$ cat src/rtl/spi_slave.sv
// ---------------------------------------------------------------------------
// spi_slave
//   SPI target (slave) for an SPI bus that is oversampled by the system clock.
//   SCLK, CS_n and MOSI are synchronised into i_clock, and the block detects
//   their edges in the i_clock domain. Words are shifted MSB first in all four
//   CPOL/CPHA modes. A single-entry holding register, written through a
//   valid/ready handshake, feeds the transmit shifter.
//
// Ports
//   i_clock, i_reset_n      system clock (>= 4x SCLK), async active-low reset
//   i_clock_polarity/phase  CPOL/CPHA, latched when a frame starts
//   i_tx_data/i_tx_valid    write into the TX holding register
//   o_tx_ready              holding register is empty
//   o_rx_data/o_rx_valid    last complete received word, one-cycle valid pulse
//   o_busy                  synchronised CS is asserted (frame active)
//   o_tx_underrun           one-cycle pulse: a word started with empty holding
//   o_frame_error           one-cycle pulse: CS released mid-word
//   i_spi_cs_n/clock/mosi   asynchronous SPI pins
//   o_spi_miso/o_spi_miso_oe  MISO data and pad output enable
// ---------------------------------------------------------------------------
module spi_slave #(
    parameter int SPI_DATA_WIDTH = 8,
    parameter int SYNC_STAGES    = 2
) (
    input  logic                      i_clock,
    input  logic                      i_reset_n,
    input  logic                      i_clock_polarity,
    input  logic                      i_clock_phase,
    input  logic [SPI_DATA_WIDTH-1:0] i_tx_data,
    input  logic                      i_tx_valid,
    output logic                      o_tx_ready,
    output logic [SPI_DATA_WIDTH-1:0] o_rx_data,
    output logic                      o_rx_valid,
    output logic                      o_busy,
    output logic                      o_tx_underrun,
    output logic                      o_frame_error,
    input  logic                      i_spi_cs_n,
    input  logic                      i_spi_clock,
    input  logic                      i_spi_mosi,
    output logic                      o_spi_miso,
    output logic                      o_spi_miso_oe
);

    localparam int N     = SPI_DATA_WIDTH;
    localparam int CNT_W = $clog2(N);

    typedef enum logic {S_IDLE = 1'b0, S_ACTIVE = 1'b1} state_t;

    // ------------------------------------------------------------------
    // Input synchronisers plus one extra flop for edge detection.
    // CS resets to "low" so that a CS already low at reset release shows
    // no falling edge and therefore does not start a frame.
    // ------------------------------------------------------------------
    logic [SYNC_STAGES-1:0] r_cs_sync, r_sclk_sync, r_mosi_sync;
    logic                   r_cs_prev, r_sclk_prev;

    always_ff @(posedge i_clock or negedge i_reset_n) begin
        if (!i_reset_n) begin
            r_cs_sync   <= '0;
            r_sclk_sync <= '0;
            r_mosi_sync <= '0;
            r_cs_prev   <= 1'b0;
            r_sclk_prev <= 1'b0;
        end else begin
            r_cs_sync   <= {r_cs_sync[SYNC_STAGES-2:0],   i_spi_cs_n};
            r_sclk_sync <= {r_sclk_sync[SYNC_STAGES-2:0], i_spi_clock};
            r_mosi_sync <= {r_mosi_sync[SYNC_STAGES-2:0], i_spi_mosi};
            r_cs_prev   <= r_cs_sync[SYNC_STAGES-1];
            r_sclk_prev <= r_sclk_sync[SYNC_STAGES-1];
        end
    end

    logic w_cs, w_sclk, w_mosi;
    logic w_cs_fall, w_cs_rise, w_sclk_rise, w_sclk_fall;

    assign w_cs        = r_cs_sync[SYNC_STAGES-1];
    assign w_sclk      = r_sclk_sync[SYNC_STAGES-1];
    assign w_mosi      = r_mosi_sync[SYNC_STAGES-1];
    assign w_cs_fall   = ~w_cs &  r_cs_prev;
    assign w_cs_rise   =  w_cs & ~r_cs_prev;
    assign w_sclk_rise =  w_sclk & ~r_sclk_prev;
    assign w_sclk_fall = ~w_sclk &  r_sclk_prev;

    // ------------------------------------------------------------------
    // FSM: state register / next state / outputs
    // ------------------------------------------------------------------
    state_t r_state, w_state_next;

    always_ff @(posedge i_clock or negedge i_reset_n) begin
        if (!i_reset_n) r_state <= S_IDLE;
        else            r_state <= w_state_next;
    end

    always_comb begin
        w_state_next = r_state;
        case (r_state)
            S_IDLE:   if (w_cs_fall) w_state_next = S_ACTIVE;
            S_ACTIVE: if (w_cs_rise) w_state_next = S_IDLE;
            default:  w_state_next = S_IDLE;
        endcase
    end

    always_comb begin
        o_busy        = (r_state == S_ACTIVE);
        o_spi_miso_oe = (r_state == S_ACTIVE);
    end

    // ------------------------------------------------------------------
    // Datapath
    // ------------------------------------------------------------------
    logic             r_cpol, r_cpha;
    logic [CNT_W-1:0] r_bit_cnt;
    logic             r_load_pend;   // next shift event is a word-boundary load
    logic [N-1:0]     r_rx_shift, r_rx_data, r_tx_shift, r_hold;
    logic             r_rx_valid, r_frame_error, r_tx_underrun, r_tx_ready;

    logic         w_lead, w_trail, w_run, w_start, w_stop;
    logic         w_sample, w_shift, w_load, w_last, w_wr;
    logic [N-1:0] w_rx_next;

    // Leading edge leaves the CPOL idle level, trailing edge returns to it.
    assign w_lead    = r_cpol ? w_sclk_fall : w_sclk_rise;
    assign w_trail   = r_cpol ? w_sclk_rise : w_sclk_fall;
    // An SCLK edge that coincides with CS release belongs to no word.
    assign w_run     = (r_state == S_ACTIVE) && !w_cs_rise;
    assign w_start   = (r_state == S_IDLE) && w_cs_fall;
    assign w_stop    = (r_state == S_ACTIVE) && w_cs_rise;
    assign w_sample  = w_run && (r_cpha ? w_trail : w_lead);
    assign w_shift   = w_run && (r_cpha ? w_lead : w_trail);
    // CPHA=0 must present the MSB before the first leading edge, so it loads
    // at frame start; CPHA=1 loads on the first leading edge instead.
    assign w_load    = (w_start && !i_clock_phase) || (w_shift && r_load_pend);
    assign w_last    = (r_bit_cnt == CNT_W'(N-1));
    assign w_wr      = i_tx_valid && r_tx_ready;
    assign w_rx_next = {r_rx_shift[N-2:0], w_mosi};

    always_ff @(posedge i_clock or negedge i_reset_n) begin
        if (!i_reset_n) begin
            r_cpol        <= 1'b0;
            r_cpha        <= 1'b0;
            r_bit_cnt     <= '0;
            r_load_pend   <= 1'b0;
            r_rx_shift    <= '0;
            r_rx_data     <= '0;
            r_rx_valid    <= 1'b0;
            r_frame_error <= 1'b0;
            r_tx_shift    <= '0;
            r_hold        <= '0;
            r_tx_ready    <= 1'b1;
            r_tx_underrun <= 1'b0;
        end else begin
            r_rx_valid    <= 1'b0;
            r_frame_error <= 1'b0;
            r_tx_underrun <= 1'b0;

            if (w_start) begin
                r_cpol      <= i_clock_polarity;
                r_cpha      <= i_clock_phase;
                r_bit_cnt   <= '0;
                r_load_pend <= i_clock_phase;
            end

            if (w_stop) begin
                if (r_bit_cnt != '0) r_frame_error <= 1'b1;
                r_bit_cnt   <= '0;
                r_rx_shift  <= '0;   // partial word is discarded
                r_load_pend <= 1'b0;
            end

            if (w_sample) begin
                r_rx_shift <= w_rx_next;
                if (w_last) begin
                    r_rx_data   <= w_rx_next;
                    r_rx_valid  <= 1'b1;
                    r_bit_cnt   <= '0;
                    r_load_pend <= 1'b1;
                end else begin
                    r_bit_cnt <= r_bit_cnt + 1'b1;
                end
            end

            // Load and sample fall on opposite SCLK edges, so the pending
            // flag is never set and cleared in the same cycle.
            if (w_load) begin
                r_tx_shift    <= r_tx_ready ? '0 : r_hold;
                r_tx_underrun <= r_tx_ready;
                r_tx_ready    <= 1'b1;
                r_load_pend   <= 1'b0;
            end else if (w_shift) begin
                r_tx_shift <= {r_tx_shift[N-2:0], 1'b0};
            end

            // A write only happens while empty; a coincident load has already
            // taken zeros, so the written word stays in holding (no bypass).
            if (w_wr) begin
                r_hold     <= i_tx_data;
                r_tx_ready <= 1'b0;
            end
        end
    end

    assign o_tx_ready    = r_tx_ready;
    assign o_rx_data     = r_rx_data;
    assign o_rx_valid    = r_rx_valid;
    assign o_tx_underrun = r_tx_underrun;
    assign o_frame_error = r_frame_error;
    assign o_spi_miso    = r_tx_shift[N-1];

endmodule

$ cat config.mk
export PLATFORM = ihp-sg13g2
export DESIGN_NAME = spi_slave
export DESIGN_NICKNAME = d
export VERILOG_FILES = /design/src/rtl/spi_slave.sv
export SDC_FILE = /design/constraint.sdc
export NUM_CORES = 1
export LEC_CHECK = 0
export BUFFER_PORTS_ARGS = -buffer_cell sg13g2_buf_2
export CAP_MARGIN = 10
export CORE_ASPECT_RATIO = 1.75
export CORE_MARGIN = 20
export CORE_UTILIZATION = 29
export DETAILED_ROUTE_END_ITERATION = 10
export PLACE_DENSITY = 0.54
export SLEW_MARGIN = 5
export SYNTH_ARGS = -nofsm -noshare
export SYNTH_HDL_FRONTEND = slang
export SYNTH_SLANG_ARGS = --single-unit
$ cat constraint.sdc
create_clock -name i_clock -period 1.85 [get_ports i_clock]
set_input_delay 0.0925 -clock i_clock [delete_from_list [all_inputs] [get_ports i_clock]]
set_output_delay 0.0925 -clock i_clock [all_outputs]
set_load 0.05 [all_outputs]
$ cat ihp-sg13g2_excerpts/config.mk
# Some lines of ihp-sg13g2/config.mk
# The design's config.mk overrides what is set with ?=.
export DONT_USE_CELLS += \
sg13g2_lgcp_1 \
sg13g2_sighold \
sg13g2_slgcp_1 \
sg13g2_dfrbp_2
export IO_PLACER_V ?= Metal2
export IO_PLACER_H ?= Metal3
export CORE_MARGIN ?= 17.5
export PLACE_DENSITY ?= 0.65
export MIN_ROUTING_LAYER    ?= Metal2
export MAX_ROUTING_LAYER    ?= Metal5
$ cat ihp-sg13g2_excerpts/tech.lef
# Some lines of ihp-sg13g2/lef/sg13g2_tech.lef
LAYER Metal2
  TYPE ROUTING ;
  DIRECTION VERTICAL ;
  PITCH 0.48 ;
  WIDTH 0.20 ;
END Metal2
LAYER Metal3
  TYPE ROUTING ;
  DIRECTION HORIZONTAL ;
  PITCH 0.42 ;
  WIDTH 0.20 ;
END Metal3
LAYER Metal4
  TYPE ROUTING ;
  DIRECTION VERTICAL ;
  PITCH 0.48 ;
  WIDTH 0.20 ;
END Metal4
LAYER Metal5
  TYPE ROUTING ;
  DIRECTION HORIZONTAL ;
  PITCH 0.42 ;
  WIDTH 0.20 ;
END Metal5
# Some lines of ihp-sg13g2/lef/sg13g2_stdcell.lef
SITE CoreSite
  CLASS CORE ;
  SIZE 0.48 BY 3.78 ;
END CoreSite
$ cat ihp-sg13g2_excerpts/setRC.tcl
# Some lines of ihp-sg13g2/setRC.tcl
# kohm/um and pF/um, for estimates until the routed wires are extracted.
set_layer_rc -layer Metal2 -resistance 2.53519E-03 -capacitance 1.69121E-04
set_layer_rc -layer Metal3 -resistance 1.54329E-03 -capacitance 1.82832E-04
set_layer_rc -layer Metal4 -resistance 6.31424E-04 -capacitance 1.66454E-04
set_layer_rc -layer Metal5 -resistance 6.84051E-04 -capacitance 8.57431E-05
set_wire_rc -signal -resistance 2.07259E-03 -capacitance 1.73072E-04
set_wire_rc -clock -resistance 2.48603E-03 -capacitance 1.44812E-04
$ cat ihp-sg13g2_excerpts/cells.lib
/* Excerpt of the cell library that the flow read, with its values unchanged. It holds, for a
   selection of cell families, the type with the most total area after synthesis of run 1. Some
   cells of the worst setup path after layout of run 1 are included. Delay tables are given for some
   arcs of that path, cut to the rows and columns near its slews and loads. Where several tables fit
   an arc's edges, the slowest sets its delay; tables that set no delay on this path are left out.
   The other tables are samples, cut to their first index points. Everything else is left out. */
/* ihp-sg13g2/lib/sg13g2_stdcell_typ_1p20V_25C.lib */
library (sg13g2_stdcell_typ_1p20V_25C) {
  delay_model : table_lookup;
  capacitive_load_unit (1,pf);
  leakage_power_unit : "1pW";
  time_unit : "1ns";
  voltage_unit : "1V";
  nom_temperature : 25;
  nom_voltage : 1.2;
  operating_conditions (sg13g2_stdcell_typ_1p20V_25C) {
    process : 1;
    temperature : 25;
    voltage : 1.2;
  }
  power_lut_template (POWER_7x7ds1) {
    variable_1 : input_transition_time;
    variable_2 : total_output_net_capacitance;
  }
  lu_table_template (TIMING_DELAY_7x7ds1) {
    variable_1 : input_net_transition;
    variable_2 : total_output_net_capacitance;
  }
  power_lut_template (passive_POWER_7x1ds1) {
    variable_1 : input_transition_time;
  }
  cell (sg13g2_and2_1) {
    area : 9.072;
    cell_leakage_power : 137.61;
    pin (X) {
      direction : "output";
      function : "(A*B)";
    }
    pin (A) {
      direction : "input";
      capacitance : 0.00254256;
    }
    pin (B) {
      direction : "input";
      capacitance : 0.00253612;
    }
  }
  cell (sg13g2_dfrbpq_1) {
    area : 48.9888;
    cell_leakage_power : 510.516;
    pin (Q) {
      direction : "output";
      function : "IQ";
      timing () {
        related_pin : "CLK";
        timing_sense : non_unate;
        timing_type : rising_edge;
        cell_rise (TIMING_DELAY_7x7ds1) {
          index_1 ("0.0186, 0.0966");
          index_2 ("0.001, 0.0234");
          values ( \
            "0.156312, 0.221556", \
            "0.193883, 0.259702" \
          );
        }
      }
    }
    pin (CLK) {
      direction : "input";
      capacitance : 0.00276968;
      internal_power () {
        rise_power (passive_POWER_7x1ds1) {
          index_1 ("0.0186, 0.0966, 0.174");
          values ( \
            "0.0110468, 0.0106605, 0.0106869" \
          );
        }
      }
    }
    pin (D) {
      direction : "input";
      capacitance : 0.00141962;
    }
    pin (RESET_B) {
      direction : "input";
      capacitance : 0.00508666;
    }
    ff (IQ,IQN) {
      clear : "RESET_B'";
      clocked_on : "CLK";
      next_state : "D";
    }
  }
  cell (sg13g2_mux2_1) {
    area : 18.144;
    cell_leakage_power : 246.339;
    pin (X) {
      direction : "output";
      function : "(!S*A0)+(S*A1)";
      timing () {
        related_pin : "S";
        timing_sense : negative_unate;
        timing_type : combinational;
        when : "(A0 * !A1)";
        cell_fall (TIMING_DELAY_7x7ds1) {
          index_1 ("0.3294, 0.6408, 1.263");
          index_2 ("0.001, 0.0234");
          values ( \
            "0.223782, 0.289763", \
            "0.268417, 0.334422", \
            "0.330238, 0.396961" \
          );
        }
      }
      internal_power () {
        related_pin : "S";
        rise_power (POWER_7x7ds1) {
          index_1 ("0.0186, 0.0966");
          index_2 ("0.001, 0.0234, 0.039");
          values ( \
            "0.00907677, 0.00945737, 0.00948487", \
            "0.00898543, 0.00934673, 0.00940513" \
          );
        }
      }
    }
    pin (A0) {
      direction : "input";
      capacitance : 0.00278055;
    }
    pin (A1) {
      direction : "input";
      capacitance : 0.00288461;
    }
    pin (S) {
      direction : "input";
      capacitance : 0.00505031;
    }
  }
  cell (sg13g2_mux2_2) {
    area : 19.9584;
    pin (X) {
      direction : "output";
      function : "(!S*A0)+(S*A1)";
      timing () {
        related_pin : "S";
        timing_sense : negative_unate;
        timing_type : combinational;
        when : "(A0 * !A1)";
        cell_fall (TIMING_DELAY_7x7ds1) {
          index_1 ("0.0966, 0.174, 0.3294, 0.6408");
          index_2 ("0.001, 0.0468");
          values ( \
            "0.193317, 0.272163", \
            "0.214624, 0.293276", \
            "0.245266, 0.323874", \
            "0.28999, 0.36845" \
          );
        }
      }
    }
    pin (A0) {
      direction : "input";
      capacitance : 0.00277208;
    }
    pin (A1) {
      direction : "input";
      capacitance : 0.00287527;
    }
    pin (S) {
      direction : "input";
      capacitance : 0.00504218;
    }
  }
  cell (sg13g2_o21ai_1) {
    area : 9.072;
    cell_leakage_power : 126.64;
    pin (Y) {
      direction : "output";
      function : "!((A1+A2)*B1)";
      timing () {
        related_pin : "A2";
        timing_sense : negative_unate;
        timing_type : combinational;
        cell_rise (TIMING_DELAY_7x7ds1) {
          index_1 ("0.0186, 0.0966");
          index_2 ("0.039, 0.0648");
          values ( \
            "0.323736, 0.501108", \
            "0.359716, 0.537206" \
          );
        }
      }
    }
    pin (A1) {
      direction : "input";
      capacitance : 0.00337155;
    }
    pin (A2) {
      direction : "input";
      capacitance : 0.0033406;
    }
    pin (B1) {
      direction : "input";
      capacitance : 0.00320963;
    }
  }
  cell (sg13g2_xnor2_1) {
    area : 14.5152;
    pin (Y) {
      direction : "output";
      function : "!(A^B)";
      timing () {
        related_pin : "A";
        timing_sense : non_unate;
        timing_type : combinational;
        cell_rise (TIMING_DELAY_7x7ds1) {
          index_1 ("0.0186, 0.0966, 0.174");
          index_2 ("0.001, 0.0234");
          values ( \
            "0.0543961, 0.186415", \
            "0.0819378, 0.218583", \
            "0.0990472, 0.246367" \
          );
        }
      }
    }
    pin (A) {
      direction : "input";
      capacitance : 0.00562179;
    }
    pin (B) {
      direction : "input";
      capacitance : 0.00508831;
    }
  }
}
Word level (Yosys, flattened, before mapping) --
Index checks and enable logic that the tools add are counted. W data, S select, Z words.
Cells by class: add/subtract/negate cells 1, equal/unequal tests 1, muxes and demuxes 28, bitwise gates (word level) 9, reduce and logical (&&, ||, !) cells 17
Operators by type and width (number):
- $mux W8 | 3
- $mux W1 | 18
- $mux W7 | 2
- $mux W3 | 4
- $logic_and A1 B1 Y1 | 8
- $reduce_bool A2 Y1 | 3
- $reduce_bool A3 Y1 | 2
- $not A1 Y1 | 5
- $and A1 B1 Y1 | 4
- $add A3 B1 Y3 const B | 1
- $eq A3 B3 Y1 const B | 1
- $logic_not A1 Y1 | 2
- $pmux W1 S2 | 1
- $reduce_and A2 Y1 | 1
- $logic_or A1 B1 Y1 | 1
Word-level totals: bits in registers 50, input bits 16, output and inout bits 15, word-level logic and storage cells 74

Longest topological paths before layout --
Gate-level depths: netlist of run 1.
depth after elaboration 9, mapped depth 5, mapped depth without buffers 4

Worst setup path after synthesis of run 1 --
Ideal clock, no wire load.
path type register to register, from reg r_state, in the netlist o_busy, to reg r_rx_shift[1], setup time 0.122 ns, data arrival time 1.014 ns, required time 1.728 ns, path slack 0.714 ns, stages on the path, launching flop included 6, path buffers 2, period minus slack after synthesis 1.136 ns, cell sequence dfrbpq_1 buf_1 and2_1 and2_1 buf_2 mux2_1
Between the ends: cells in the longest elaborated chain, start to end 3, elaborated cells between the ends (all ways) 5, classes of those cells mux (1); reduce/logical (4)
RTL lines:
- from (decl) | line 87 | state_t r_state, w_state_next;
- from (signal assigned) | line 91 | else r_state <= w_state_next;
- $logic_and A1 B1 Y1 | line 125 | assign w_run = (r_state == S_ACTIVE) && !w_cs_rise;
- $logic_and A1 B1 Y1 | line 128 | assign w_sample = w_run && (r_cpha ? w_trail : w_lead);
- $mux W7 / $reduce_bool A2 Y1 (equally long branches)
- to (signal assigned) | line 171 | r_rx_shift <= w_rx_next;
- to (decl) | line 114 | logic [N-1:0] r_rx_shift, r_rx_data, r_tx_shift, r_hold;
Several ways; a longest one is shown, not always the timed one. A chain may end at the register's enable or synchronous reset.

Worst setup path after layout of run 1 --
from reg r_cpol, to reg r_tx_shift[7]
Between the ends: cells in the longest elaborated chain, start to end 6, elaborated cells between the ends (all ways) 8, classes of those cells mux (4); reduce/logical (4)
RTL lines:
- from (decl) | line 111 | logic r_cpol, r_cpha;
- from (signal assigned) | line 157 | r_cpol <= i_clock_polarity;
- $mux W1, on equally long branches | line 123, 122
- $mux W1 (*) | line 129 | assign w_shift = w_run && (r_cpha ? w_lead : w_trail);
- $logic_and A1 B1 Y1 (*) | line 129
- $logic_and A1 B1 Y1 | line 132 | assign w_load = (w_start && !i_clock_phase) || (w_shift && r_load_pend);
- $logic_or A1 B1 Y1 | line 132
- $mux W8 / $reduce_bool A2 Y1 (equally long branches)
- to (signal assigned) | line 185 | r_tx_shift <= r_tx_ready ? '0 : r_hold;
- to (signal assigned) | line 190 | r_tx_shift <= {r_tx_shift[N-2:0], 1'b0};
- to (decl) | line 114
Mark *: on every way between the ends. The rest lies on a longest branch, timed or not.

The excerpt's cells in the synthesized netlist of run 1 --
Cells by type:
- dfrbpq_1 | number 50, area of all instances 2449.4 um2
- mux2_1 | number 39, area of all instances 707.6 um2
- and2_1 | number 18, area of all instances 163.3 um2
- mux2_2 | number 4, area of all instances 79.8 um2
- o21ai_1 | number 6, area of all instances 54.4 um2
- xnor2_1 | number 1, area of all instances 14.5 um2
- types not in the excerpt (18) | number 48, area of all instances 419.1 um2
- total | number 166, area of all instances 3888.3 um2

Slew, load and delay along the final worst setup path of run 1 --
Extracted parasitics: loads include the wires, and delays are computed at the effective capacitance, not at the whole load.
Start of the path: path type register to register, launch clock arrival 0.1716 ns
Arcs:
- dfrbpq_1 | pins CLK->Q, transitions rise->rise, input wire delay 0.0000 ns, input slew 0.0296 ns, fanout 2, output load 0.0124 pF, cell delay 0.1949 ns
- xnor2_1 | pins A->Y, transitions rise->rise, input wire delay 0.0001 ns, input slew 0.0593 ns, fanout 3, output load 0.0194 pF, cell delay 0.1790 ns
- mux2_2 | pins S->X, transitions rise->fall, input wire delay 0.0002 ns, input slew 0.1844 ns, fanout 2, output load 0.0083 pF, cell delay 0.2292 ns
- o21ai_1 | pins A2->Y, transitions fall->rise, input wire delay 0.0001 ns, input slew 0.0438 ns, fanout 7, output load 0.0470 pF, cell delay 0.3900 ns
- mux2_1 | pins S->X, transitions rise->fall, input wire delay 0.0013 ns, input slew 0.4807 ns, fanout 1, output load 0.0033 pF, cell delay 0.2522 ns
At the end point: data arrival time 1.4185 ns, required time 1.9032 ns, path slack 0.4847 ns

==> results of run 1 <==
-- worst max-delay path by stage --
| stage | startpoint | end | cells past startpoint |
|---|---|---|---|
| 6_report | r_cpol | r_tx_shift[7] | 4 |
| 3_3_place_gp | r_cpol | r_tx_shift[6] | 4 |
| 3_5_place_dp | r_cpol | r_tx_shift[6] | 4 |
| 4_1_cts | r_cpol | r_tx_shift[7] | 4 |
| 2_1_floorplan | o_busy | r_rx_shift[1] | 5 |
| 5_1_grt | r_cs_sync[1] | r_tx_shift[7] | 4 |
-- power groups by stage --
stage	Sequential [mW]	Combinational, mW	Clock (mW)
6_report	1.87	0.500	0.627
3_3_place_gp	1.89	0.496	0
3_5_place_dp	1.89	0.504	0
2_1_floorplan	1.88	0.400	0
4_1_cts	1.88	0.507	0.651
5_1_grt	1.90	0.552	0.684
-- logic make-up (layout without fill, tap and decap cells) --
kind of cell | after synthesis | after routing | share of synthesized area, %
xor gates and xnor gates | 1 | 1 | 0.3733
buffers and inverters | 16 | 67 | 2.986
and+or+nand+nor | 42 | 42 | 9.799
muxes | 43 | 43 | 20.25
AOI/OAI and AO/OA | 14 | 14 | 3.593
DFF | 50 | 50 | 63.00
-- cells in the final DEF (no fill, tap or decap) --
master and count:
inv_1 13, buf_2 30, nor3_1 1, nor2_1 3, a21oi_1 5, nand4_1 1, nor2b_1 4, nor4_1 1
a21o_1 2, dfrbpq_1 50, xnor2_1 1, nand2_1 4, a221oi_1 1, buf_1 12, and2_1 18, and3_1 1
o21ai_1 6, nand3_1 1, mux2_2 4, buf_8 9, dlygate4sd3_1 3, or2_1 3, and4_1 1, mux2_1 39
nand2b_1 4
-- through the flow --
step	total power, mW	utilization [%]	std cells	hold slack, ns
5_1_grt	3.132	34.66	217	0.09225
6_report	3.000	34.66	217	0.1074
3_3_place_gp	2.388	32.38	199	0.1840
4_1_cts	3.038	34.66	217	0.09481
2_1_floorplan	2.282	-	166	0.1247
3_5_place_dp	2.397	32.38	199	0.1842
-- layer usage --
metal	part of all wire, %	GRT usage, %	wire length (microns)	vias up
Metal1	-	-	-	703
Metal2	58	8.863	3060	475
Metal3	42	5.067	2230	7
Metal4	0.41	0	22	0
Metal5	0	0	0	-
-- area by class of cell --
class                   count  area (sq um)  share of cell area, %
clock buffers               9         212.3                  4.756
inverters                   7         38.10                 0.8537
clock inverters             6         32.66                 0.7317
repair buffers             45         408.2                  9.146
multi-input cells         100          1323                  29.63
flip-flops and latches     50          2449                  54.88
-- sequential cells by signal, indices dropped and copies added (netlist names) --
name / flops
o_rx_valid: 1
o_tx_ready: 1
o_rx_data: 8
r_tx_shift: 8
r_cs_prev: 1
r_hold: 8
r_cpol: 1
r_mosi_sync: 2
o_frame_error: 1
r_sclk_sync: 2
r_bit_cnt: 3
r_sclk_prev: 1
r_cs_sync: 2
r_load_pend: 1
o_tx_underrun: 1
o_busy: 1
r_cpha: 1
r_rx_shift: 7
==> metrics.txt, run 1 <==
worst hold-check path type in -> reg; final worst path period share around 74%; switching share of power between 15 and 20%; Tmin final ~1.4 ns; # H-tree levels 3; Synth area leaders dfrbpq_1, mux2_1, and2_1, mux2_2, o21ai_1; DRT iter0 DRCs 20; vias in the first global route approximately 1.3k; syn_area_per_cell 23.42 sq um; Setup crit end kind register; Combinational Power Share about 17%; # Taps 0; DP Area about 4200 sq um; Initial DRT Pass Iterations 4; setup slack after placement 0.4665 ns; Hold Startpoint i_tx_data[1]; reg2reg setup slack between 0.4 and 0.5 ns; final instance area about 4500 sq um; post-route ant nets 0; worst skew pair latency ~0.17 ns; relative slew slack 80.71%; core footprint ~13,000 sq um; FF-to-FF End r_tx_shift[7]; clock share of power between 20% and 30%; via count 1,185; Worst Setup Start Kind register; Synth warnings 1; synth unique cells 24; CP top delay family multiplexers; Clock Path Buffers 2; Max Clock Freq 732.4 MHz; hold path cells 2; VDD IR-drop max about 3500 uV; #FFs+latches synth 50; Worst-path clk slew around 0.03 ns; final hold violations 0; share of cells above drive strength 1 between 15 and 20%; clock sink count 50; Buf/Inv on CP 0; Internal ~2.5 mW; die footprint approximately 25,000 sq um; hpwl dp a little over 4000 microns; Area growth syn-to-layout 14.79%; # DRC 0; top-area cell type share of the netlist area a little over three fifths; PostCTS Resize Cnt 0; Worst Setup Slack, final 0.4847 ns; initial antenna violation count 0; CP max stage cell o21ai_1; register area share after synthesis between 60% and 70%; CP Data Arrival Time 1.42 ns; status finished, final reports clean; Cells after Synth 166; Setup TNS 0 ns; Seq pwr share between 60% and 70%; launching point of the worst reg2reg path r_cpol; site row count 39; Post-Syn Area a little under 4000 sq um; max-slew violation count 0; drt wl/cell 24.49 microns; Initial Util a little under a third; WP data required roughly 1.9 ns; top post-synthesis cells by count dfrbpq_1, mux2_1, and2_1, inv_1, o21ai_1; TritonCTS clock tree built; Worst Path Max Fanout 7; Hold Path End r_hold[1]; Cell Chain, Critical Path xnor2_1, mux2_2, o21ai_1, mux2_1; total global routing overflow 0; Net Count, Synth around 180; most numerous cell in the Yosys netlist dfrbpq_1; Post-Route WL around 5300 microns; slowest stage delay, CP 0.39 ns; Post-layout nets ~230; height of the chip around 190 microns; max-fanout violation count 0; Switch Pwr between 0.5 and 0.6 mW; GPL Wtd Cong a little under 0.5; R2R cell count 4; RSZ-0062 raised after global routing false; Hold-fix buffers, CTS 3; first-pass GRT wire length just under 9000 microns; PwrDens about 670 nW/um^2; # IOs 31; largest net degree at the start of global routing 9; Avg Vias per Cell around 5.5; ant diodes 0; CTS buffer count 9; All-Layer GR Usage about 3.4%; fillers between 800 and 900; kind of critical path reg -> reg; top_reg_cell synth dfrbpq_1; Die X 127.5 microns; cell taking the most area after synthesis dfrbpq_1; Slew @ Worst Pin between 0.4 and 0.5 ns; Max Cap Viol 0; PortBufs 30; Worst Skew around 0.0028 ns; Pleak 549.4 nW; setup bufs post-CTS 0; final setup violation count 0; CTS root buf buf_8
No activity file was read; power rests on OpenSTA's default activity.
==> inputs of run 2 (changes only) <==
==> constraint.sdc (replaced) <==
create_clock -name i_clock -period 1.3 [get_ports i_clock]
set_input_delay 0.065 -clock i_clock [delete_from_list [all_inputs] [get_ports i_clock]]
set_output_delay 0.065 -clock i_clock [all_outputs]
set_load 0.05 [all_outputs]
==> run 2 against run 1 <==
Compared with the run above: critical endpoint unchanged; cell count up 3.2%; flip-flop and latch count unchanged; worst setup slack worse by 0.33 ns; clock skew up 0.00061 ns; maximum frequency up 19%; die area unchanged; critical path depth up 1; power up 43%; routed wire length up 4.2%.
==> metrics.txt, run 2 (synthesis results as in run 1) <==
Max Cap Viol 0; Worst-path clk slew roughly 0.030 ns; launching point of the worst reg2reg path r_cpol; TritonCTS clock tree built; RSZ-0062 raised after global routing false; setup slack after placement slightly below 0.08 ns; Worst Setup Start Kind register; DRT iter0 DRCs 23; # IOs 31; Post-Route WL around 5500 microns; commonest cells after routing, fill and taps aside dfrbpq_1, mux2_1, buf_2; CP Data Arrival Time 1.20 ns; total global routing overflow 0; kind of critical path reg -> reg; # DRC 0; relative slew slack 90.76%; drt wl/cell roughly 25 microns; max-slew violation count 0; PortBufs 30; post-route ant nets 0; die footprint roughly 25,000 sq um; Area growth syn-to-layout 16.47%; largest net degree at the start of global routing 9; height of the chip between 150 and 200 microns; share of cells above drive strength 1 between 20% and 30%; Initial DRT Pass Iterations 4; Initial Util between 30% and 40%; Max Clock Freq just under 900 MHz; final hold violations 0; Pleak 549.1 nW; Setup TNS 0 ns; # Taps 0; Worst Setup Slack, final 0.1500 ns; Final Util a little over a third; CTS root buf buf_8; VDD IR-drop max about 9400 uV; final worst path period share 88.46%; Clock Path Buffers 2; core footprint 12,880 sq um; CTS buffer count 9; Slew @ Worst Pin ~0.23 ns; Worst Path Max Fanout 7; status finished, final reports clean; worst skew pair latency around 0.17 ns; clock sink count 50; ant diodes 0; commonest non-fill, non-tap cell in the layout dfrbpq_1; worst setup path start r_cpol; # H-tree levels 3; setup bufs post-CTS 0; vias in the first global route 1,296; Avg Vias per Cell about 5.5; Post-layout nets 236; max-fanout violation count 0; Hold Startpoint i_tx_data[0]; PwrDens around 950 nW/um^2; hpwl dp 4320 microns; site row count 39; All-Layer GR Usage 3.406%; final setup violation count 0; GPL Wtd Cong ~0.49; worst hold slack 0.07922 ns; initial antenna violation count 0; Tmin final about 1.1 ns; Worst Skew approximately 0.0034 ns; via count 1,222; Setup crit end kind register; worst hold-check path type in -> reg; Design Power around 4.3 mW; first-pass GRT wire length 8755 microns; WP data required approximately 1.4 ns; Die X ~130 microns
run 2: cell count changes in the layout (fill, tap and decap cells not counted), sizes merged:
cell | before | now
buf | 51 | 58
run 2: power breakdown:
part | internal, mW | switching, mW
combinational | 0.434 | 0.292
sequential | 2.54 | 0.122
clock | 0.523 | 0.377
total | 3.50 | 0.791
run 2: final cells by class:
cell class              instances  area, sq um
clock buffers                   9        212.3
clock inverters                 6        32.66
fillers                       805         8350
inverters                       7        38.10
multi-input cells             100         1323
flip-flops and latches         50         2449
repair buffers                 52        473.6
run 2: what timing repair did:
| item | CTS | global route |
|---|---|---|
| hold endpoints to repair | 3 | 0 |
| endpoints found under the setup margin | 0 | 1 |
| resized for setup | 0 | 1 |
| hold buffers | 3 | 0 |
run 2: worst paths after layout:
path / end / slack (ns) / cells after the start
max in group asynchronous: r_tx_shift[7] / 0.73 / 3
min: r_hold[0] / 0.08 / 2
min reg2reg: r_mosi_sync[1] / 0.19 / 0
max: r_tx_shift[7] / 0.15 / 5
min in group asynchronous: o_tx_underrun / 0.13 / 1
max reg2reg: r_tx_shift[7] / 0.15 / 5
run 2: layer usage:
metal	wire [microns]	GRT usage (%)	up-vias
Metal1	-	-	720
Metal3	2238	5.096	8
Metal4	60	0	0
Metal2	3240	8.978	494
Metal5	0	0	-
run 2: stage by stage:
stage               cell area, sq um  std cells
CTS                             4527        224
detailed placement              4233        206
floorplan                       3888        166
global placement                4233        206
finish                          4529        224
global route                    4529        224
run 2: worst max-delay path: stages (launching register included):
cell and delay (ns):
dfrbpq_1 0.19, xnor2_1 0.18, mux2_2 0.24, o21ai_1 0.09, buf_2 0.16, mux2_1 0.18
==> inputs of run 3 (changes only) <==
--- a/config.mk
+++ b/config.mk
@@ -11,6 +11,7 @@
 export CORE_MARGIN = 20
 export CORE_UTILIZATION = 29
 export DETAILED_ROUTE_END_ITERATION = 10
+export HOLD_SLACK_MARGIN = 0.08
 export PLACE_DENSITY = 0.54
 export SLEW_MARGIN = 5
 export SYNTH_ARGS = -nofsm -noshare
==> run 3 against run 2 <==
Compared with the run above: count of clock-buffer cells in the layout unchanged; via count increased by 2.1%; sequential share of layout area decreased by 1.5 points; worst setup slack improved by 0.00065 ns; sequential power about the same; combinational power increased by 2%; clock power about the same; clock skew about the same; design area increased by 2.9%; register-to-register slack about the same; critical path type unchanged.
==> metrics.txt, run 3 (synthesis results as in run 1) <==
Slew @ Worst Pin 0.2317 ns; initial antenna violation count 0; Setup TNS 0 ns; final instance area 4659 sq um; final setup violation count 0; CP Data Arrival Time roughly 1.2 ns; max-slew violation count 0; Final Util a little over a third; share of cells above drive strength 1 between 20 and 25%; Post-layout nets approximately 240; hpwl dp 4320 microns; Initial Util 30.19%; R2R cell count 5; commonest cells after routing, fill and taps aside dfrbpq_1, mux2_1, buf_2; final hold violations 0; Initial DRT Pass Iterations 4; ant diodes 0; RSZ-0062 raised after global routing false; total global routing overflow 0; site row count 39; height of the chip 193.2 microns; # H-tree levels 3; final worst path period share about nine tenths; PwrDens 924.8 nW/um^2; worst hold slack between 0.09 and 0.1 ns; via count 1,248; worst skew pair latency between 0.15 and 0.2 ns; TritonCTS clock tree built; All-Layer GR Usage 3.414%; Avg Vias per Cell between 5 and 6; VDD IR-drop max 9383 uV; Clock Path Buffers 2; fillers a little under 800; Post-Route WL 5592 microns; # DRC 0; Area growth syn-to-layout 19.83%; worst setup path start r_cpol; # IOs 31; FF-to-FF End r_tx_shift[7]; Worst Path Max Fanout 7; Worst Setup Start Kind register; Setup crit end kind register; CTS root buf buf_8; DP Area about 4200 sq um; worst hold-check path type in -> reg; Die X approximately 130 microns; DRT iter0 DRCs 26; die footprint 24,640 sq um; status finished, final reports clean; Worst-path clk slew ~0.030 ns; WP data required approximately 1.4 ns; CTS buffer count 9; drt wl/cell between 20 and 25 microns; kind of critical path reg -> reg; Max Clock Freq 870.1 MHz; max-fanout violation count 0; reg2reg setup slack ~0.15 ns; GPL Wtd Cong about 0.49; commonest non-fill, non-tap cell in the layout dfrbpq_1; Tmin final about 1.1 ns; clock sink count 50; largest net degree at the start of global routing 9; launching point of the worst reg2reg path r_cpol; post-route ant nets 0; # Taps 0; first-pass GRT wire length roughly 8800 microns; Pleak around 540 nW; vias in the first global route between 1k and 1.5k; Max Cap Viol 0; relative slew slack 90.76%; PortBufs 30; Worst Skew approximately 0.0034 ns; crit path to r_tx_shift[7]; core footprint around 13,000 sq um; setup bufs post-CTS 0
==> run 3: changes by cell type in the layout (fill, tap and decap cells not counted), sizes merged <==
cell	before	now
dlygate4sd3	3	11
==> run 3: power breakdown <==
part           switching (mW)  internal, mW
clock network           0.378         0.523
logic                   0.294         0.447
registers               0.123          2.54
total                   0.795          3.51
==> run 3: worst min path at each step <==
stage	start	endpoint	slack, ns	cells past startpoint
after floorplan	i_spi_cs_n	r_cs_sync[0]	0.1	0
after global placement	i_spi_clock	r_sclk_sync[0]	0.16	1
after detailed placement	i_spi_clock	r_sclk_sync[0]	0.16	1
after CTS	i_clock_polarity	r_cpol	0.08	2
after global routing	i_clock_phase	r_cpha	0.1	2
final	i_tx_data[7]	r_hold[7]	0.09	2
==> run 3: metrics by stage <==
| step | power, mW | std cells | worst slack [ns] |
|---|---|---|---|
| global placement | 3.407 | 206 | 0.1010 |
| detailed placement | 3.426 | 206 | 0.07943 |
| floorplan | 3.247 | 166 | 0.1637 |
| finish | 4.309 | 232 | 0.1507 |
| CTS | 4.361 | 231 | 0.06568 |
| global route | 4.507 | 232 | 0.07169 |
==> run 3: per-layer routing <==
metal / track usage (%) / wire (microns)
Metal5: 0 / 0
Metal3: 4.993 / 2235
Metal4: 0 / 60
Metal2: 9.150 / 3296
==> run 3: layout make-up <==
class	count	area, sq um	share of cell area [%]
clock buffer	9	212.3	4.556
inverter	7	38.10	0.8178
clock inverter	6	32.66	0.7009
sequential	50	2449	52.57
timing repair buffer	60	604.2	12.97
multi-input combinational	100	1323	28.39
==> run 3: what timing repair did <==
item                                    CTS  global route
hold buffers                             10             1
endpoints found under the setup margin    0             1
endpoints found under the hold margin    10             1
gates resized for setup                   0             1
==> run 3: critical path, stage by stage (launching register included) <==
cell	delay [ns]
dfrbpq_1	0.19
xnor2_1	0.18
mux2_2	0.24
o21ai_1	0.09
buf_2	0.16
mux2_1	0.18
